This design was run with a modified .lib file in place of the original IHP SG13G2 PDK's. Gate delays, capacitances and power were changed (see the excerpt below), so these are not the results of the original IHP SG13G2. The PDK's .lef, .gds and wire RC files are unchanged.

$ cat config.mk
export PLATFORM = ihp-sg13g2
export DESIGN_NAME = uart_in_responder_flat
export DESIGN_NICKNAME = d
export VERILOG_FILES = /design/src/rtl/uart_sim_pkg.sv /design/src/rtl/uart_in_responder_if.sv /design/src/rtl/sync_fifo.sv /design/src/rtl/uart_in_responder.sv /design/src/flat_wrapper.sv
export SDC_FILE = /design/constraint.sdc
export NUM_CORES = 1
export LEC_CHECK = 0
export BUFFER_PORTS_ARGS = -buffer_cell sg13g2_buf_2
export CAP_MARGIN = 20
export CORE_MARGIN = 20
export CORE_UTILIZATION = 63
export DETAILED_ROUTE_END_ITERATION = 8
export LIB_FILES = /design/modified/sg13g2_stdcell_typ_1p20V_25C.lib
export PLACE_DENSITY = 0.87
export SETUP_SLACK_MARGIN = 0.2
export SLEW_MARGIN = 0
export SYNTH_ARGS = -nofsm -noshare
export SYNTH_HDL_FRONTEND = slang
export SYNTH_SLANG_ARGS = --single-unit
$ cat constraint.sdc
create_clock -name clock -period 6.6 [get_ports clock]
set_input_delay 0 -clock clock [delete_from_list [all_inputs] [get_ports clock]]
set_output_delay 0 -clock clock [all_outputs]
set_load 0.01 [all_outputs]
$ cat src/rtl/uart_sim_pkg.sv
// Shared definitions for the UART simulation helpers (input responder and,
// later, the output monitor).
package uart_sim_pkg;

    // Responder state: READY serves reads, GAP enforces idle cycles after a serve.
    typedef enum logic {
        READY = 1'b0,
        GAP   = 1'b1
    } resp_state_t;

    // Character handed back whenever nothing is actually served.
    localparam logic [7:0] EMPTY_CH_DEFAULT = 8'hff;

endpackage

$ cat src/rtl/uart_in_responder_if.sv
// Host-side push channel and DUT-side read channel of the UART input responder.
//
// Handshake semantics:
//   host push : a character moves when host_valid && host_ready at a rising clock
//               edge. host_ready depends on registered state only.
//   DUT read  : io_uart_in_valid is a request sampled at the rising edge; the
//               answer io_uart_in_ch is already valid during that same cycle and
//               depends on registered state only. There is no back-pressure on
//               reads: an unserved read simply sees the empty character.
interface uart_in_responder_if;
    logic       host_valid;
    logic [7:0] host_ch;
    logic       host_ready;
    logic       io_uart_in_valid;
    logic [7:0] io_uart_in_ch;

    // Driver side (host model and DUT-under-test read port)
    modport master (
        output host_valid,
        output host_ch,
        output io_uart_in_valid,
        input  host_ready,
        input  io_uart_in_ch
    );

    // Responder side
    modport slave (
        input  host_valid,
        input  host_ch,
        input  io_uart_in_valid,
        output host_ready,
        output io_uart_in_ch
    );
endinterface

$ cat src/rtl/sync_fifo.sv
// Single-clock show-ahead FIFO. The head entry is always presented on o_head;
// pushes while full and pops while empty are ignored.
module sync_fifo #(
    parameter int DEPTH = 16,
    parameter int WIDTH = 8
) (
    input  logic                     clk,
    input  logic                     rst,
    input  logic                     i_push,
    input  logic [WIDTH-1:0]         i_push_data,
    input  logic                     i_pop,
    output logic [WIDTH-1:0]         o_head,
    output logic                     o_full,
    output logic                     o_empty,
    output logic [$clog2(DEPTH):0]   o_count
);
    localparam int AW = $clog2(DEPTH);
    localparam int CW = AW + 1;

    logic [WIDTH-1:0] r_mem [DEPTH];
    logic [AW-1:0]    r_wr_ptr;
    logic [AW-1:0]    r_rd_ptr;
    logic [CW-1:0]    r_count;
    logic             w_do_push;
    logic             w_do_pop;

    // Full/empty come from the registered occupancy, so they never see this cycle's requests.
    assign o_full    = (r_count == CW'(DEPTH));
    assign o_empty   = (r_count == '0);
    assign o_count   = r_count;
    assign o_head    = r_mem[r_rd_ptr];
    assign w_do_push = i_push && !o_full;
    assign w_do_pop  = i_pop && !o_empty;

    // Storage carries no reset; it is only observable through a non-empty head.
    always_ff @(posedge clk) begin
        if (w_do_push) begin
            r_mem[r_wr_ptr] <= i_push_data;
        end
    end

    // Pointers wrap naturally at DEPTH (power of two); occupancy tracks push/pop balance.
    always_ff @(posedge clk or posedge rst) begin
        if (rst) begin
            r_wr_ptr <= '0;
            r_rd_ptr <= '0;
            r_count  <= '0;
        end else begin
            if (w_do_push) begin
                r_wr_ptr <= r_wr_ptr + AW'(1);
            end
            if (w_do_pop) begin
                r_rd_ptr <= r_rd_ptr + AW'(1);
            end
            case ({w_do_push, w_do_pop})
                2'b10:   r_count <= r_count + CW'(1);
                2'b01:   r_count <= r_count - CW'(1);
                default: r_count <= r_count;
            endcase
        end
    end
endmodule

$ cat src/rtl/uart_in_responder.sv
// Feeds host-supplied characters to a simulated DUT's UART input port. The DUT
// reads with io_uart_in_valid and sees the answer in the same cycle; after each
// served character an optional MIN_GAP idle window returns EMPTY_CH.
module uart_in_responder
    import uart_sim_pkg::*;
#(
    parameter int         DEPTH    = 16,
    parameter logic [7:0] EMPTY_CH = EMPTY_CH_DEFAULT,
    parameter int         MIN_GAP  = 0
) (
    input  logic                   clock,
    input  logic                   reset,
    uart_in_responder_if.slave     bus,
    output logic [$clog2(DEPTH):0] fifo_count,
    output logic [31:0]            served_cnt,
    output logic [31:0]            underrun_cnt,
    output resp_state_t            o_state
);
    // Gap counter holds MIN_GAP-1 at most; keep at least one bit so it always exists.
    localparam int GW       = (MIN_GAP > 1) ? $clog2(MIN_GAP) : 1;
    localparam int GAP_LOAD = (MIN_GAP > 0) ? (MIN_GAP - 1) : 0;

    resp_state_t r_state;
    resp_state_t w_state_nxt;
    logic [GW-1:0] r_gap;
    logic [GW-1:0] w_gap_nxt;
    logic [31:0]   r_served;
    logic [31:0]   r_underrun;

    logic [7:0]    w_head;
    logic          w_full;
    logic          w_empty;
    logic          w_pop;
    logic          w_underrun;

    sync_fifo #(
        .DEPTH (DEPTH),
        .WIDTH (8)
    ) u_fifo (
        .clk         (clock),
        .rst         (reset),
        .i_push      (bus.host_valid),
        .i_push_data (bus.host_ch),
        .i_pop       (w_pop),
        .o_head      (w_head),
        .o_full      (w_full),
        .o_empty     (w_empty),
        .o_count     (fifo_count)
    );

    // Serve only in READY with data; an empty READY read is an underrun, a GAP read is neither.
    assign w_pop      = bus.io_uart_in_valid && (r_state == READY) && !w_empty;
    assign w_underrun = bus.io_uart_in_valid && (r_state == READY) && w_empty;

    assign bus.host_ready    = !w_full;
    assign bus.io_uart_in_ch = ((r_state == READY) && !w_empty) ? w_head : EMPTY_CH;
    assign served_cnt        = r_served;
    assign underrun_cnt      = r_underrun;
    assign o_state           = r_state;

    // State and gap counter registers.
    always_ff @(posedge clock or posedge reset) begin
        if (reset) begin
            r_state <= READY;
            r_gap   <= '0;
        end else begin
            r_state <= w_state_nxt;
            r_gap   <= w_gap_nxt;
        end
    end

    // Next state: a serve opens the gap window, which counts down to zero then releases.
    always_comb begin
        w_state_nxt = r_state;
        w_gap_nxt   = r_gap;
        case (r_state)
            READY: begin
                if (w_pop && (MIN_GAP > 0)) begin
                    w_state_nxt = GAP;
                    w_gap_nxt   = GW'(GAP_LOAD);
                end
            end
            GAP: begin
                if (r_gap == '0) begin
                    w_state_nxt = READY;
                end else begin
                    w_gap_nxt = r_gap - GW'(1);
                end
            end
            default: begin
                w_state_nxt = READY;
                w_gap_nxt   = '0;
            end
        endcase
    end

    // Statistics counters; both wrap silently at 2^32.
    always_ff @(posedge clock or posedge reset) begin
        if (reset) begin
            r_served   <= '0;
            r_underrun <= '0;
        end else begin
            if (w_pop) begin
                r_served <= r_served + 32'd1;
            end
            if (w_underrun) begin
                r_underrun <= r_underrun + 32'd1;
            end
        end
    end
endmodule

$ cat src/flat_wrapper.sv
// flat-port wrapper written by rule: the top's interface ports become plain ports
module uart_in_responder_flat import uart_sim_pkg::*;
#(
    parameter int         DEPTH    = 16,
    parameter logic [7:0] EMPTY_CH = EMPTY_CH_DEFAULT,
    parameter int         MIN_GAP  = 0
)
  (clock, reset, fifo_count, served_cnt, underrun_cnt, o_state, bus_host_valid, bus_host_ch, bus_io_uart_in_valid, bus_host_ready, bus_io_uart_in_ch);
  uart_in_responder_if bus_i ();
  input  logic clock;
  input  logic reset;
  output logic [$clog2(DEPTH):0] fifo_count;
  output logic [31:0] served_cnt;
  output logic [31:0] underrun_cnt;
  output resp_state_t o_state;
  input wire logic [$bits(bus_i.host_valid)-1:0] bus_host_valid;
  input wire logic [$bits(bus_i.host_ch)-1:0] bus_host_ch;
  input wire logic [$bits(bus_i.io_uart_in_valid)-1:0] bus_io_uart_in_valid;
  output wire logic [$bits(bus_i.host_ready)-1:0] bus_host_ready;
  output wire logic [$bits(bus_i.io_uart_in_ch)-1:0] bus_io_uart_in_ch;
  assign bus_i.host_valid = bus_host_valid;
  assign bus_i.host_ch = bus_host_ch;
  assign bus_i.io_uart_in_valid = bus_io_uart_in_valid;
  assign bus_host_ready = bus_i.host_ready;
  assign bus_io_uart_in_ch = bus_i.io_uart_in_ch;
  uart_in_responder #(.DEPTH(DEPTH), .EMPTY_CH(EMPTY_CH), .MIN_GAP(MIN_GAP)) u_core (.clock(clock), .reset(reset), .bus(bus_i), .fifo_count(fifo_count), .served_cnt(served_cnt), .underrun_cnt(underrun_cnt), .o_state(o_state));
endmodule
$ cat ihp-sg13g2_excerpts/config.mk
# Excerpt of ihp-sg13g2/config.mk
# The design's config.mk overrides what is set with ?=.
export DONT_USE_CELLS += \
sg13g2_lgcp_1 \
sg13g2_sighold \
sg13g2_slgcp_1 \
sg13g2_dfrbp_2
export MIN_ROUTING_LAYER    ?= Metal2
export MAX_ROUTING_LAYER    ?= Metal5
$ cat ihp-sg13g2_excerpts/tech.lef
# Excerpt of ihp-sg13g2/lef/sg13g2_tech.lef
LAYER Metal1
  TYPE ROUTING ;
  DIRECTION HORIZONTAL ;
  PITCH 0.42 ;
  WIDTH 0.16 ;
END Metal1
LAYER Metal2
  TYPE ROUTING ;
  DIRECTION VERTICAL ;
  PITCH 0.48 ;
  WIDTH 0.20 ;
END Metal2
LAYER Metal3
  TYPE ROUTING ;
  DIRECTION HORIZONTAL ;
  PITCH 0.42 ;
  WIDTH 0.20 ;
END Metal3
LAYER Metal4
  TYPE ROUTING ;
  DIRECTION VERTICAL ;
  PITCH 0.48 ;
  WIDTH 0.20 ;
END Metal4
LAYER Metal5
  TYPE ROUTING ;
  DIRECTION HORIZONTAL ;
  PITCH 0.42 ;
  WIDTH 0.20 ;
END Metal5
# Excerpt of ihp-sg13g2/lef/sg13g2_stdcell.lef
SITE CoreSite
  CLASS CORE ;
  SIZE 0.48 BY 3.78 ;
END CoreSite
$ cat ihp-sg13g2_excerpts/setRC.tcl
# Excerpt of ihp-sg13g2/setRC.tcl
# Resistance in kohm and capacitance in pF, per um of wire. Final timing uses extracted values instead.
set_layer_rc -layer Metal2 -resistance 2.53519E-03 -capacitance 1.69121E-04
set_layer_rc -layer Metal3 -resistance 1.54329E-03 -capacitance 1.82832E-04
set_layer_rc -layer Metal4 -resistance 6.31424E-04 -capacitance 1.66454E-04
set_layer_rc -layer Metal5 -resistance 6.84051E-04 -capacitance 8.57431E-05
set_wire_rc -signal -resistance 2.07259E-03 -capacitance 1.73072E-04
set_wire_rc -clock -resistance 2.48603E-03 -capacitance 1.44812E-04
$ cat ihp-sg13g2_excerpts/modified/cells.lib
/* modified .lib: these are not the original PDK's values */
/* An excerpt, not the whole library; the values are the modified ones that the flow read. It holds,
   for a selection of cell families, the type with the most instances after synthesis of run 1. Some
   cells of the worst setup path after synthesis of run 1 are included. Some of that path's arcs
   have their delay table, with only the index points near the path's slews and loads. Of an arc's
   conditions, only those that set its delay on the path are kept. Further tables are examples, with
   their first few index points only. Other cells, attributes and tables are omitted. */
/* /design/modified/sg13g2_stdcell_typ_1p20V_25C.lib (modified) */
library (sg13g2_stdcell_typ_1p20V_25C) {
  delay_model : table_lookup;
  capacitive_load_unit (1,pf);
  leakage_power_unit : "1pW";
  time_unit : "1ns";
  voltage_unit : "1V";
  nom_voltage : 1.2;
  power_lut_template (POWER_7x7ds1) {
    variable_1 : input_transition_time;
    variable_2 : total_output_net_capacitance;
  }
  lu_table_template (TIMING_DELAY_7x7ds1) {
    variable_1 : input_net_transition;
    variable_2 : total_output_net_capacitance;
  }
  power_lut_template (passive_POWER_7x1ds1) {
    variable_1 : input_transition_time;
  }
  cell (sg13g2_a21oi_1) {
    area : 9.072;
    cell_leakage_power : 80.1339;
    pin (Y) {
      direction : "output";
      function : "!((A1*A2)+B1)";
      max_capacitance : 0.3;
      timing () {
        related_pin : "A1";
        timing_sense : negative_unate;
        timing_type : combinational;
        cell_rise (TIMING_DELAY_7x7ds1) {
          index_1 ("0.0186, 0.0966");
          index_2 ("0.001, 0.0234");
          values ( \
            "0.0562922, 0.214444", \
            "0.0871774, 0.253394" \
          );
        }
      }
    }
    pin (A1) {
      direction : "input";
      capacitance : 0.00295364;
      rise_capacitance : 0.0029262;
      fall_capacitance : 0.00298108;
    }
    pin (A2) {
      direction : "input";
      capacitance : 0.0029885;
      rise_capacitance : 0.0030339;
      fall_capacitance : 0.0029431;
    }
    pin (B1) {
      direction : "input";
      capacitance : 0.00282072;
      rise_capacitance : 0.00288982;
      fall_capacitance : 0.00275163;
    }
  }
  cell (sg13g2_and2_1) {
    area : 9.072;
    cell_leakage_power : 94.9509;
    pin (X) {
      direction : "output";
      function : "(A*B)";
      max_capacitance : 0.3;
      timing () {
        related_pin : "A";
        timing_sense : positive_unate;
        timing_type : combinational;
        cell_rise (TIMING_DELAY_7x7ds1) {
          index_1 ("0.0186, 0.0966, 0.174");
          index_2 ("0.001, 0.0234, 0.039");
          values ( \
            "0.0934795, 0.190466, 0.252087", \
            "0.138867, 0.237225, 0.29874", \
            "0.168652, 0.268175, 0.330008" \
          );
        }
      }
    }
    pin (A) {
      direction : "input";
      capacitance : 0.00279682;
      rise_capacitance : 0.00279881;
      fall_capacitance : 0.00279481;
    }
    pin (B) {
      direction : "input";
      capacitance : 0.00278973;
      rise_capacitance : 0.00284845;
      fall_capacitance : 0.00273101;
    }
  }
  cell (sg13g2_buf_1) {
    area : 7.2576;
    cell_leakage_power : 66.1902;
    pin (X) {
      direction : "output";
      function : "A";
      max_capacitance : 0.3;
    }
    pin (A) {
      direction : "input";
      capacitance : 0.00262553;
      rise_capacitance : 0.00265957;
      fall_capacitance : 0.0025915;
    }
  }
  cell (sg13g2_buf_2) {
    area : 9.072;
    pin (X) {
      direction : "output";
      function : "A";
      max_capacitance : 0.6;
      timing () {
        related_pin : "A";
        timing_sense : positive_unate;
        timing_type : combinational;
        cell_fall (TIMING_DELAY_7x7ds1) {
          index_1 ("0.0186, 0.0966, 0.174");
          index_2 ("0.001, 0.0468");
          values ( \
            "0.065321, 0.131148", \
            "0.104142, 0.171359", \
            "0.129665, 0.19892" \
          );
        }
      }
    }
    pin (A) {
      direction : "input";
      capacitance : 0.00303834;
      rise_capacitance : 0.00308908;
      fall_capacitance : 0.0029876;
    }
  }
  cell (sg13g2_dfrbpq_1) {
    area : 48.9888;
    cell_leakage_power : 311.415;
    pin (Q) {
      direction : "output";
      function : "IQ";
      max_capacitance : 0.3;
      timing () {
        related_pin : "CLK";
        timing_sense : non_unate;
        timing_type : rising_edge;
        cell_fall (TIMING_DELAY_7x7ds1) {
          index_1 ("0.0186, 0.0966");
          index_2 ("0.001, 0.0234");
          values ( \
            "0.168171, 0.227939", \
            "0.209164, 0.26907" \
          );
        }
      }
    }
    pin (CLK) {
      direction : "input";
      capacitance : 0.00340671;
      rise_capacitance : 0.0036523;
      fall_capacitance : 0.00312018;
      internal_power () {
        rise_power (passive_POWER_7x1ds1) {
          index_1 ("0.0186, 0.0966");
          values ( \
            "0.0159074, 0.0153511" \
          );
        }
      }
    }
    pin (D) {
      direction : "input";
      capacitance : 0.00174613;
      rise_capacitance : 0.00173372;
      fall_capacitance : 0.00175856;
    }
    pin (RESET_B) {
      direction : "input";
      capacitance : 0.00625659;
      rise_capacitance : 0.00626881;
      fall_capacitance : 0.00624641;
    }
    ff (IQ,IQN) {
      clear : "RESET_B'";
      clocked_on : "CLK";
      next_state : "D";
    }
  }
  cell (sg13g2_inv_1) {
    area : 5.4432;
    cell_leakage_power : 34.0217;
    pin (Y) {
      direction : "output";
      function : "!(A)";
      max_capacitance : 0.3;
      timing () {
        related_pin : "A";
        timing_sense : negative_unate;
        timing_type : combinational;
        cell_rise (TIMING_DELAY_7x7ds1) {
          index_1 ("0.0186, 0.0966, 0.174");
          index_2 ("0.001, 0.0234, 0.039");
          values ( \
            "0.0228268, 0.0942356, 0.142232", \
            "0.0442151, 0.141391, 0.1913", \
            "0.0548998, 0.178743, 0.234473" \
          );
        }
      }
    }
    pin (A) {
      direction : "input";
      capacitance : 0.00306817;
      rise_capacitance : 0.00312354;
      fall_capacitance : 0.00301281;
    }
  }
  cell (sg13g2_mux2_1) {
    area : 18.144;
    cell_leakage_power : 182.291;
    pin (X) {
      direction : "output";
      function : "(!S*A0)+(S*A1)";
      max_capacitance : 0.3;
      timing () {
        related_pin : "A0";
        timing_sense : positive_unate;
        timing_type : combinational;
        cell_rise (TIMING_DELAY_7x7ds1) {
          index_1 ("0.0186, 0.0966, 0.174");
          index_2 ("0.001, 0.0234");
          values ( \
            "0.119754, 0.2268", \
            "0.173586, 0.281136", \
            "0.210218, 0.319122" \
          );
        }
      }
      internal_power () {
        related_pin : "S";
        rise_power (POWER_7x7ds1) {
          index_1 ("0.0186, 0.0966, 0.174");
          index_2 ("0.001, 0.0234, 0.039");
          values ( \
            "0.0131613, 0.0137132, 0.0137531", \
            "0.0130289, 0.0135528, 0.0136374", \
            "0.0129836, 0.0134049, 0.0134942" \
          );
        }
      }
    }
    pin (A0) {
      direction : "input";
      capacitance : 0.0035313;
      rise_capacitance : 0.00358522;
      fall_capacitance : 0.00347736;
    }
    pin (A1) {
      direction : "input";
      capacitance : 0.00366345;
      rise_capacitance : 0.00371716;
      fall_capacitance : 0.00360975;
    }
    pin (S) {
      direction : "input";
      capacitance : 0.00641389;
      rise_capacitance : 0.00647267;
      fall_capacitance : 0.00635512;
    }
  }
  cell (sg13g2_nand2_1) {
    area : 7.2576;
    cell_leakage_power : 38.9979;
    pin (Y) {
      direction : "output";
      function : "!(A*B)";
      max_capacitance : 0.3;
    }
    pin (A) {
      direction : "input";
      capacitance : 0.00317452;
      rise_capacitance : 0.0032204;
      fall_capacitance : 0.00312864;
    }
    pin (B) {
      direction : "input";
      capacitance : 0.00327593;
      rise_capacitance : 0.00340563;
      fall_capacitance : 0.00314622;
    }
  }
  cell (sg13g2_nand3_1) {
    area : 9.072;
    pin (Y) {
      direction : "output";
      function : "!(A*B*C)";
      max_capacitance : 0.3;
      timing () {
        related_pin : "B";
        timing_sense : negative_unate;
        timing_type : combinational;
        cell_fall (TIMING_DELAY_7x7ds1) {
          index_1 ("0.0186, 0.0966, 0.174");
          index_2 ("0.001, 0.0234");
          values ( \
            "0.0767733, 0.271646", \
            "0.114193, 0.321214", \
            "0.138869, 0.36664" \
          );
        }
      }
    }
    pin (A) {
      direction : "input";
      capacitance : 0.00316775;
      rise_capacitance : 0.00320731;
      fall_capacitance : 0.00312818;
    }
    pin (B) {
      direction : "input";
      capacitance : 0.00331044;
      rise_capacitance : 0.0034264;
      fall_capacitance : 0.00319448;
    }
    pin (C) {
      direction : "input";
      capacitance : 0.00327709;
      rise_capacitance : 0.00341028;
      fall_capacitance : 0.0031439;
    }
  }
  cell (sg13g2_nor2_1) {
    area : 7.2576;
    cell_leakage_power : 50.5833;
    pin (Y) {
      direction : "output";
      function : "!(A+B)";
      max_capacitance : 0.3;
    }
    pin (A) {
      direction : "input";
      capacitance : 0.00273661;
      rise_capacitance : 0.00271096;
      fall_capacitance : 0.00276226;
    }
    pin (B) {
      direction : "input";
      capacitance : 0.00262715;
      rise_capacitance : 0.00269349;
      fall_capacitance : 0.00256081;
    }
  }
  cell (sg13g2_nor3_2) {
    area : 16.3296;
    pin (Y) {
      direction : "output";
      function : "!(A+B+C)";
      max_capacitance : 0.6;
      timing () {
        related_pin : "A";
        timing_sense : negative_unate;
        timing_type : combinational;
        cell_rise (TIMING_DELAY_7x7ds1) {
          index_1 ("0.3294, 0.6408, 1.263");
          index_2 ("0.001, 0.0468, 0.078");
          values ( \
            "0.231359, 0.653045, 0.905222", \
            "0.268425, 0.77071, 1.04173", \
            "0.303412, 0.948915, 1.25693" \
          );
        }
      }
    }
    pin (A) {
      direction : "input";
      capacitance : 0.00518372;
      rise_capacitance : 0.00512452;
      fall_capacitance : 0.00524292;
    }
    pin (B) {
      direction : "input";
      capacitance : 0.00517662;
      rise_capacitance : 0.00517513;
      fall_capacitance : 0.0051781;
    }
    pin (C) {
      direction : "input";
      capacitance : 0.00501466;
      rise_capacitance : 0.00516884;
      fall_capacitance : 0.00486049;
    }
  }
  cell (sg13g2_nor4_2) {
    area : 21.7728;
    pin (Y) {
      direction : "output";
      function : "!(A+B+C+D)";
      max_capacitance : 0.6;
      timing () {
        related_pin : "B";
        timing_sense : negative_unate;
        timing_type : combinational;
        cell_rise (TIMING_DELAY_7x7ds1) {
          index_1 ("0.0186, 0.0966");
          index_2 ("0.001, 0.0468, 0.078");
          values ( \
            "0.191524, 0.686176, 1.0183", \
            "0.23719, 0.734234, 1.06702" \
          );
        }
      }
    }
    pin (A) {
      direction : "input";
      capacitance : 0.00518299;
      rise_capacitance : 0.00512312;
      fall_capacitance : 0.00524286;
    }
    pin (B) {
      direction : "input";
      capacitance : 0.00514544;
      rise_capacitance : 0.00512983;
      fall_capacitance : 0.00516105;
    }
    pin (C) {
      direction : "input";
      capacitance : 0.00510485;
      rise_capacitance : 0.00513014;
      fall_capacitance : 0.00507957;
    }
    pin (D) {
      direction : "input";
      capacitance : 0.00498057;
      rise_capacitance : 0.00514681;
      fall_capacitance : 0.00481433;
    }
  }
  cell (sg13g2_o21ai_1) {
    area : 9.072;
    cell_leakage_power : 54.4552;
    pin (Y) {
      direction : "output";
      function : "!((A1+A2)*B1)";
      max_capacitance : 0.3;
      timing () {
        related_pin : "A1";
        timing_sense : negative_unate;
        timing_type : combinational;
        cell_rise (TIMING_DELAY_7x7ds1) {
          index_1 ("0.0186, 0.0966");
          index_2 ("0.001, 0.0234");
          values ( \
            "0.0828835, 0.277297", \
            "0.118232, 0.31748" \
          );
        }
      }
    }
    pin (A1) {
      direction : "input";
      capacitance : 0.0034727;
      rise_capacitance : 0.00356811;
      fall_capacitance : 0.00337729;
    }
    pin (A2) {
      direction : "input";
      capacitance : 0.00344082;
      rise_capacitance : 0.00363337;
      fall_capacitance : 0.00324827;
    }
    pin (B1) {
      direction : "input";
      capacitance : 0.00330592;
      rise_capacitance : 0.00339861;
      fall_capacitance : 0.00321323;
    }
  }
  cell (sg13g2_or4_1) {
    area : 14.5152;
    cell_leakage_power : 55.849;
    pin (X) {
      direction : "output";
      function : "(A+B+C+D)";
      max_capacitance : 0.3;
      timing () {
        related_pin : "A";
        timing_sense : positive_unate;
        timing_type : combinational;
        cell_rise (TIMING_DELAY_7x7ds1) {
          index_1 ("0.0186, 0.0966");
          index_2 ("0.001, 0.0234");
          values ( \
            "0.091868, 0.18658", \
            "0.150457, 0.24496" \
          );
        }
      }
    }
    pin (A) {
      direction : "input";
      capacitance : 0.00326069;
      rise_capacitance : 0.00327729;
      fall_capacitance : 0.0032441;
    }
    pin (B) {
      direction : "input";
      capacitance : 0.00314641;
      rise_capacitance : 0.00319064;
      fall_capacitance : 0.0031022;
    }
    pin (C) {
      direction : "input";
      capacitance : 0.00310513;
      rise_capacitance : 0.00316937;
      fall_capacitance : 0.00304091;
    }
    pin (D) {
      direction : "input";
      capacitance : 0.00300169;
      rise_capacitance : 0.00313308;
      fall_capacitance : 0.00287029;
    }
  }
  cell (sg13g2_tiehi) {
    area : 7.2576;
    cell_leakage_power : 23.2264;
    pin (L_HI) {
      direction : "output";
      function : "1";
    }
  }
  cell (sg13g2_xnor2_1) {
    area : 14.5152;
    cell_leakage_power : 93.4882;
    pin (Y) {
      direction : "output";
      function : "!(A^B)";
      max_capacitance : 0.3;
      timing () {
        related_pin : "B";
        timing_sense : positive_unate;
        timing_type : combinational;
        when : "A";
        cell_fall (TIMING_DELAY_7x7ds1) {
          index_1 ("0.0186, 0.0966, 0.174");
          index_2 ("0.001, 0.0234");
          values ( \
            "0.109349, 0.248049", \
            "0.158016, 0.300384", \
            "0.189617, 0.333743" \
          );
        }
      }
      internal_power () {
        related_pin : "B";
        rise_power (POWER_7x7ds1) {
          index_1 ("0.0186, 0.0966, 0.174");
          index_2 ("0.001, 0.0234");
          values ( \
            "0.0126479, 0.0125953", \
            "0.0121118, 0.0123624", \
            "0.0121206, 0.0123846" \
          );
        }
      }
    }
    pin (A) {
      direction : "input";
      capacitance : 0.00607153;
      rise_capacitance : 0.00610738;
      fall_capacitance : 0.00603569;
    }
    pin (B) {
      direction : "input";
      capacitance : 0.00549537;
      rise_capacitance : 0.00551838;
      fall_capacitance : 0.00547237;
    }
  }
}
(results with the modified .lib)
-- Word level (Yosys, flattened, before mapping)
Memory sizes are Yosys's and may differ from the RTL's.
Cells that the tools add are included.
- flip-flop bits (word level): 79
- memory bits (writable): 128
- bits of input ports: 12
- output and inout bits: 79
- logic and storage cells: 36
- memories kept: 1
- add/subtract/negate cells: 7
- equal/unequal tests: 3
- mux-type cells: 7
- bitwise gates (word level): 1
- reductions and logical operators: 10
- memory list (name ; depth ; width ; read ports ; clocked after Yosys merged registers in ; wr ports ; line ; source):
    u_core.u_fifo.r_mem ; 16 ; 8 ; 1 ; 0 ; 1 ; sync_fifo.sv:20 ; logic [WIDTH-1:0] r_mem [DEPTH];
- operator list (cell ; number):
    $add A32 B1 Y32 const B ; 2
    $pmux W5 S2 ; 1
    $add A4 B1 Y4 const B ; 2
    $mux W8 ; 1
    $logic_and A1 B1 Y1 ; 6
    $add A5 B1 Y5 const B ; 1
    $eq A5 B5 Y1 const B ; 1
    $logic_not A5 Y1 ; 1
    $mux W1 ; 5
    $sub A5 B1 Y5 const B ; 1
    $eq A2 B1 Y1 const B ; 1
    $eq A2 B2 Y1 const B ; 1
    $logic_not A1 Y1 ; 2
    $reduce_bool A2 Y1 ; 1
    $not A1 Y1 ; 1
    $sub A1 B1 Y1 const B ; 1

-- Longest topological paths before layout
Gate-level depths: netlist of run 1.
- depth after elaboration: 6
- mapped depth: 8
- gate-level depth less buffers: 5

-- Modules after synthesis
Synthesis of run 1 repeated with hierarchy kept, for this count alone.
- cell total of the unflattened synthesis: 735
- area total of the unflattened synthesis: 17677.4 um^2
- by module, submodules not included (module ; instances ; cells each ; area an instance (um^2)):
    sync_fifo ; 1 ; 478 ; 12415.6
    uart_in_responder ; 1 ; 257 ; 5261.8

-- Worst setup path before layout of run 1
Ideal clock, no wire load.
- kind: register -> register
- from: register u_core.u_fifo.r_count[1], in the netlist u_core.u_fifo.o_count[1]
- to: register u_core.r_underrun[18], in the netlist u_core.underrun_cnt[18]
- data arrival time: 1.945 ns
- data required time: 6.456 ns
- setup slack: 4.511 ns
- cell stages (with the launch flop): 9
- buffers on the path: 3
- period minus slack after synthesis: 2.089 ns
- cell sequence: dfrbpq_1 > buf_2 > nor4_2 > nand4_1 > nor3_2 > buf_2 > buf_8 > nand3_1 > xnor2_1
- word-level cells in the longest chain between the ends: 2
- ends and longest elaborated chain (what ; line ; source):
    from (decl) ; sync_fifo.sv:23 ; logic [CW-1:0] r_count;
    from (signal assigned) ; sync_fifo.sv:56 ; 2'b10: r_count <= r_count + CW'(1);
    from (signal assigned) ; sync_fifo.sv:57 ; 2'b01: r_count <= r_count - CW'(1);
    from (signal assigned) ; sync_fifo.sv:58 ; default: r_count <= r_count;
    $logic_not A5 Y1 ; sync_fifo.sv:29 ; assign o_empty = (r_count == '0);
    $logic_and A1 B1 Y1 ; uart_in_responder.sv:53 ; assign w_underrun = bus.io_uart_in_valid && (r_state == READY) && w_empty;
    to (signal assigned) ; uart_in_responder.sv:107 ; r_underrun <= r_underrun + 32'd1;
    to (decl) ; uart_in_responder.sv:28 ; logic [31:0] r_underrun;
Every way passes these cells.
A chain may end at the register's enable or synchronous reset.

-- Worst setup path after layout of run 1
- from: register u_core.u_fifo.r_count[1], in the netlist u_core.u_fifo.o_count[1]
- to: memory u_core.u_fifo.r_mem[3][6]
- word-level cells in the longest chain between the ends: 5
- ends and longest elaborated chain (what ; line ; source):
    $eq A5 B5 Y1 ; sync_fifo.sv:28 ; assign o_full = (r_count == CW'(DEPTH));
    $logic_not A1 Y1 ; sync_fifo.sv:32 ; assign w_do_push = i_push && !o_full;
    $logic_and A1 B1 Y1 ; sync_fifo.sv:32 ;
    $mux W1 ; sync_fifo.sv:37 ; if (w_do_push) begin
    $mux W1 (implied by the code) ; sync_fifo.sv:38 ; r_mem[r_wr_ptr] <= i_push_data;
    to (decl) ; sync_fifo.sv:20 ;
Every way passes these cells.

-- Cells and area after synthesis of run 1, for the excerpt's cell types
- instances and area (library cell ; number ; total area (um^2)):
    dfrbpq_1 ; 205 ; 10042.7
    mux2_1 ; 131 ; 2376.9
    xnor2_1 ; 64 ; 929.0
    buf_1 ; 57 ; 413.7
    nand2_1 ; 29 ; 210.5
    nand3_1 ; 28 ; 254.0
    nor2_1 ; 13 ; 94.3
    and2_1 ; 11 ; 99.8
    a21oi_1 ; 10 ; 90.7
    o21ai_1 ; 9 ; 81.6
    buf_2 ; 6 ; 54.4
    inv_1 ; 6 ; 32.7
    nor4_2 ; 1 ; 21.8
    nor3_2 ; 1 ; 16.3
    or4_1 ; 1 ; 14.5
    tiehi ; 1 ; 7.3
    types not in the excerpt (15) ; 122 ; 2311.5
    all cells ; 695 ; 17051.7

-- Worst setup path after synthesis of run 1, arc by arc
Ideal clock, no wire load.
- kind: register -> register
- launch clock arrival: 0.0000 ns
- arc by arc (library cell ; pins ; edge in and out ; slew at the input (ns) ; load (pF) ; arc delay (ns) ; output arrival (ns)):
    dfrbpq_1 ; CLK -> Q ; rise -> fall ; 0.0000 ; 0.0130 ; 0.1904 ; 0.1904
    buf_2 ; A -> X ; fall -> fall ; 0.0533 ; 0.0225 ; 0.1137 ; 0.3041
    nor4_2 ; B -> Y ; fall -> rise ; 0.0509 ; 0.0161 ; 0.3737 ; 0.6778
    nand4_1 ; C -> Y ; rise -> fall ; 0.3568 ; 0.0160 ; 0.4261 ; 1.1039
    nor3_2 ; A -> Y ; fall -> rise ; 0.3358 ; 0.0031 ; 0.2514 ; 1.3553
    buf_2 ; A -> X ; rise -> rise ; 0.1473 ; 0.0373 ; 0.1783 ; 1.5336
    buf_8 ; A -> X ; rise -> rise ; 0.0940 ; 0.0352 ; 0.1134 ; 1.6470
    nand3_1 ; B -> Y ; rise -> fall ; 0.0365 ; 0.0055 ; 0.1248 ; 1.7718
    xnor2_1 ; B -> Y ; fall -> fall ; 0.1227 ; 0.0018 ; 0.1735 ; 1.9453
- data arrival time: 1.9453 ns
- data required time: 6.4559 ns
- setup slack: 4.5106 ns

(results with the modified .lib)
==> results.cfg, run 1 <==
[routing]
dr.pass1.iters = 4
wirelength_um = 29900
drc = 0
ant_nets = 0
first_iter_violations = 205
vias = 5816
drt-vias-per-instance = 6.19
wire_per_inst_um = 31.8

[power]
power.density_nw_per_um2 = 286
ir_drop_mv = 3.99
p_leak_nw = 268
p_total_w = 0.00578

[setup_path]
critPathRequiredTime_ns = 6.79
cpMaxStageDelayCell = nor2b_1
start_kind = flip-flop
critPathCaptureType = flip-flop
critPathKind = flip-flop to flip-flop
worstPathMaxFanout = 8
worst-endpoint-arrival_ns = 3.21
slowest_delay_ns = 1.12
crit_chain = nor4_2 -> a21oi_1 -> buf_1 -> nand3_1 -> nor2b_1 -> mux2_1
critPathTopFamily = simple AND/OR/NAND/NOR gates
critical_path_buf_inv_count = 1

[sta]
period_share_pct = 45.7
skew_ns = 0.00902
fin_crit_ns = 3.02
hold_violations = 0
worst_pin_slew_ns = 1.73
fin_ws_ns = 3.58
drv_fanout = 0
drv_slew = 0
setup_violations = 0
finalSetupTns_ns = 0
fmax_mhz = 331
slew_headroom_pct = 31.0
rsz0062_at_grt = no

[cts]
insertion_delay_ns = 0.34
cts_tree = built
cts.sinks = 205
cts.repair.resized = 0
clk_path_buf_depth = 3
numCtsBuffers = 31
path_clk_slew_ns = 0.03
postCtsSetupBuffers = 0
h-tree-depth = 2
root_buffer = buf_8

[synthesis]
syn_area_um2 = 17100
ys_seq_area_share_pct = 58.9
ys_ff_latch = 205
yosysWarnings = 1
synthCells = 695
synth_area_per_cell_um2 = 24.5
yosysUniqueCellTypes = 31
synth_top_flop_cell = dfrbpq_1

[finish]
final_cells = 939
drive_gt1_share_pct = 13.4
num-nets-final = 950
antennaDiodeCount = 0
area_growth_pct = 18.4
nFillCells = 933

[global_route]
grt-ovfl-total = 0
grt_pass1_wl_um = 46100
antenna_found_initial = 0
grt_use_total_pct = 9.44
grt_max_degree = 9
first_global_vias = 6270

[run]
timing.max_cap.violations = 0

[floorplan]
dieHeight_um = 205
dieArea_um2 = 41800
start_util_pct = 65.4
row_count = 42
core_um2 = 26100
taps = 0
boundaryPins = 91
chipWidth_um = 205

[outcome]
status = complete, no violations

[placed_design]
place_congestion = 0.549
io_buffer_count = 89
dp.cells = 897
place_ws_ns = 3.64
dpl.hpwl_um = 21900

[hold_path]
hold_class = input pin to asynchronous set/reset pin
-- stage by stage --
stage | cell area [um2] | hold WS (ns) | utilization, %
after floorplan | 18000 | 0.189 | -
after global placement | 18600 | 0.268 | 71.5
after detailed placement | 18600 | 0.267 | 71.5
after CTS | 20200 | 0.115 | 77.5
after global routing | 20200 | 0.149 | 77.5
final | 20200 | 0.129 | 77.5
-- worst reg2reg max path: stages (launching register included) --
cell	delay [ns]
dfrbpq_1	0.29
nor4_2	0.21
a21oi_1	0.22
buf_1	0.22
nand3_1	0.27
nor2b_1	1.12
mux2_1	0.54
-- cell usage in the layout, fill, tap and decap left out, types with 11 or more instances in the layout --
master      n
and2_1     11
buf_1      51
buf_16     28
buf_2      89
dfrbpq_1  205
mux2_1    131
mux4_1     33
nand2_1    29
nand3_1    28
nand4_1    24
nor2_1     13
nor2b_1    11
tiehi     128
xnor2_1    64
xor2_1     12
-- registers in the layout, indices dropped and copies added, names as in the netlist --
| register | count |
|---|---|
| u_core.served_cnt | 32 |
| u_core.u_fifo.o_count | 5 |
| u_core.u_fifo.r_mem | 128 |
| u_core.u_fifo.r_rd_ptr | 4 |
| u_core.u_fifo.r_wr_ptr | 4 |
| u_core.underrun_cnt | 32 |
-- per-layer routing --
| layer | track usage, % | routed length [um] | vias up |
|---|---|---|---|
| Metal1 | - | - | 3023 |
| Metal3 | 14.6 | 13000 | 83 |
| Metal5 | 0 | 0 | - |
| Metal4 | 0.750 | 813 | 0 |
| Metal2 | 23.5 | 16100 | 2710 |
-- power breakdown --
group,switching [W],internal [W],total (W)
Combinational,0.000425,0.000845,0.00127
Sequential,0.000226,0.00329,0.00352
Clock,0.000396,0.000597,0.000994
-- cell type report --
| class | count | area [um2] | area share [%] |
|---|---|---|---|
| flip-flops and latches | 205 | 10000 | 49.7 |
| multi-input cells | 417 | 6460 | 32.0 |
| clock buffers | 34 | 1410 | 6.99 |
| repair buffers | 148 | 1310 | 6.48 |
| tie cells | 129 | 936 | 4.64 |
| inverters | 6 | 32.7 | 0.162 |
-- cells in the mapped netlist, types with 3 or more instances --
master	n	area share, %
buf_2	6	0.32
and2_1	11	0.59
nand3_1	28	1.5
o21ai_1	9	0.48
nor2_1	13	0.55
and4_1	8	0.68
mux4_1	33	7.4
nand2_1	29	1.2
nand2b_1	3	0.16
nand4_1	24	1.5
nor4_1	3	0.19
xnor2_1	64	5.4
and3_1	10	0.74
dfrbpq_1	205	59
a221oi_1	6	0.51
nor2b_1	11	0.59
mux2_1	131	14
xor2_1	12	1.0
a21oi_1	10	0.53
buf_1	57	2.4
inv_1	6	0.19
nor3_1	7	0.37
-- path summary, 6_finish.rpt --
kind | startpoint | endpoint | slack [ns] | cells after the start
hold / removal | reset | u_core.served_cnt[23] | 0.13 | 2
setup / recovery | u_core.u_fifo.o_count[1] | u_core.u_fifo.r_mem[3][6] | 3.58 | 6
max in group asynchronous | reset | u_core.served_cnt[16] | 5.45 | 6
hold reg to reg | u_core.served_cnt[31] | u_core.served_cnt[31] | 0.34 | 1
setup reg to reg | u_core.u_fifo.o_count[1] | u_core.u_fifo.r_mem[3][6] | 3.58 | 6
min in group clock | bus_host_ch[0] | u_core.u_fifo.r_mem[14][0] | 0.17 | 3
-- repair_timing --
action	4_1_cts	5_1_grt
setup endpoints to repair	0	0
endpoints found under the hold margin	21	0
hold buffers	8	0
-- cells by family (layout without fill, tap and decap cells) --
| kind of cell | Yosys count | after routing | synth area share [%] |
|---|---|---|---|
| DFF | 205 | 205 | 58.9 |
| muxes | 164 | 164 | 21.3 |
| buffers and inverters | 71 | 188 | 3.16 |
| xor gates and xnor gates | 76 | 76 | 6.47 |
| and+or+nand+nor | 152 | 152 | 8.56 |
| AOI/OAI and AO/OA | 25 | 25 | 1.52 |
| other | 2 | 129 | 0.0851 |
Note: power is estimated with default switching activity, not from simulation.
==> run 2: changes to the inputs <==
--- a/config.mk
+++ b/config.mk
@@ -8,10 +8,10 @@
 export BUFFER_PORTS_ARGS = -buffer_cell sg13g2_buf_2
 export CAP_MARGIN = 20
 export CORE_MARGIN = 20
-export CORE_UTILIZATION = 63
+export CORE_UTILIZATION = 53
 export DETAILED_ROUTE_END_ITERATION = 8
 export LIB_FILES = /design/modified/sg13g2_stdcell_typ_1p20V_25C.lib
-export PLACE_DENSITY = 0.87
+export PLACE_DENSITY = 0.78
 export SETUP_SLACK_MARGIN = 0.2
 export SLEW_MARGIN = 0
 export SYNTH_ARGS = -nofsm -noshare
==> constraint.sdc (replaced) <==
create_clock -name clock -period 2.5 [get_ports clock]
set_input_delay 0 -clock clock [delete_from_list [all_inputs] [get_ports clock]]
set_output_delay 0 -clock clock [all_outputs]
set_load 0.01 [all_outputs]
(results with the modified .lib)
==> run 2 against run 1 <==
Effect of this change: core utilization fell by 11 points; largest cell class unchanged; hold slack got worse by 0.11 ns; critical path depth rose by 2; total power rose to 2.6 times the previous value; fmax rose by 38%; sequential share of layout area fell by 1.1 points; global-route usage fell by 1.7 points; non-clock buffer count rose by 36; worst setup slack got worse by 3.3 ns.
==> results.cfg, run 2 (synthesized netlist as in run 1, its figures left out) <==
[outcome]
status = complete, no violations

[placed_design]
place_congestion = 0.540
io_buffer_count = 89
placed_area_um2 = 18900
dpl.hpwl_um = 20800

[sta]
worst_pin_slew_ns = 0.514
fin_crit_ns = 2.19
finalSetupTns_ns = 0
drv_slew = 0
drv_fanout = 0
hold_violations = 0
fmax_mhz = 457
skew_ns = 0.00770
setup_violations = 0
slew_headroom_pct = 79.5
period_share_pct = 87.6
rsz0062_at_grt = yes

[floorplan]
dieHeight_um = 219
start_util_pct = 54.8
core_um2 = 31100
taps = 0
dieArea_um2 = 48100
chipWidth_um = 219
boundaryPins = 91
row_count = 46

[routing]
drc = 0
dr.pass1.iters = 4
vias = 5764
wirelength_um = 28300
drt-vias-per-instance = 5.91
first_iter_violations = 259
wire_per_inst_um = 29.0
ant_nets = 0

[global_route]
antenna_found_initial = 0
grt_pass1_wl_um = 43900
grt_use_total_pct = 7.75
grt_max_degree = 9
grt-ovfl-total = 0
first_global_vias = 6183

[setup_path]
worst-endpoint-arrival_ns = 2.39
critPathKind = flip-flop to flip-flop
slowest_delay_ns = 0.36
critPathTopFamily = simple AND/OR/NAND/NOR gates
ff2ff_path_depth = 8
critical_path_buf_inv_count = 3
start_kind = flip-flop
crit_chain = nor4_2 -> buf_2 -> a21oi_1 -> buf_1 -> and3_1 -> nand2b_1 -> buf_8 -> mux2_1
worstPathMaxFanout = 7
rrSetupSlack_ns = 0.31
cpMaxStageDelayCell = nand2b_1
critPathRequiredTime_ns = 2.70
r2r_start = u_core.u_fifo.o_count[2]
r2r_end = u_core.u_fifo.r_mem[7][2]
critPathCaptureType = flip-flop

[hold_path]
hold_class = input pin to asynchronous set/reset pin

[power]
p_total_w = 0.0153
power.density_nw_per_um2 = 740
p_leak_nw = 382
ir_drop_mv = 10.5

[cts]
path_clk_slew_ns = 0.03
h-tree-depth = 2
insertion_delay_ns = 0.34
clk_path_buf_depth = 3
root_buffer = buf_8
cts.sinks = 205
numCtsBuffers = 31
cts_tree = built

[run]
timing.max_cap.violations = 0

[finish]
fin_area_um2 = 20600
regMostFlops = u_core.u_fifo.r_mem
area_growth_pct = 21.1
largest_register_ffs = 128
drive_gt1_share_pct = 16.4
antennaDiodeCount = 0
final_common_cell = dfrbpq_1
num-nets-final = 986
most-common-layout-cells = dfrbpq_1, mux2_1, tiehi
run 2: report_power, final:
part	switching [W]	internal, W
clock	0.00105	0.00158
sequential	0.000593	0.00870
combinational	0.00109	0.00225
total	0.00274	0.0125
run 2: per-stage QoR:
stage | instances | hold WS [ns] | setup WS [ns] | utilization [%]
final | 975 | 0.0181 | 0.310 | 66.3
after global routing | 975 | 0.0155 | 0.153 | 66.3
after CTS | 968 | 0.00937 | 0.206 | 66.0
after detailed placement | 919 | 0.288 | 0.0103 | 60.8
after global placement | 919 | 0.289 | 0.112 | 60.8
after floorplan | 822 | 0.189 | 0.411 | -
run 2: routing by layer:
layer | part of all wire, % | wire, um | global-route usage (%) | up-vias
Metal1 | - | - | - | 3092
Metal3 | 44 | 12600 | 12.3 | 62
Metal4 | 1.3 | 364 | 0.101 | 0
Metal5 | 0 | 0 | 0 | -
Metal2 | 54 | 15300 | 19.4 | 2610
run 2: worst max path at each step:
stage / startpoint / end / slack (ns) / cells past startpoint
global placement: u_core.u_fifo.o_count[1] / u_core.underrun_cnt[19] / 0.11 / 6
detailed placement: u_core.u_fifo.o_count[1] / u_core.underrun_cnt[29] / 0.01 / 6
global route: u_core.u_fifo.o_count[2] / u_core.u_fifo.r_mem[7][2] / 0.15 / 8
floorplan: u_core.u_fifo.o_count[1] / u_core.underrun_cnt[18] / 0.41 / 8
finish: u_core.u_fifo.o_count[2] / u_core.u_fifo.r_mem[7][2] / 0.31 / 8
CTS: u_core.u_fifo.o_count[2] / u_core.u_fifo.r_mem[4][2] / 0.21 / 7
run 2: layout make-up:
type	instances	area, um2
Fill cell	1365	10500
Sequential cell	205	10000
Multi-Input combinational cell	417	6490
Timing Repair Buffer	184	1730
Clock buffer	34	1410
Tie cell	129	936
Inverter	6	32.7
run 2: repair_timing:
action	in CTS	in global routing
resized for setup	2	9
hold buffers	7	0
endpoints found under the hold margin	24	0
endpoints found under the setup margin	53	64
setup buffers	8	7
pin swaps	2	2
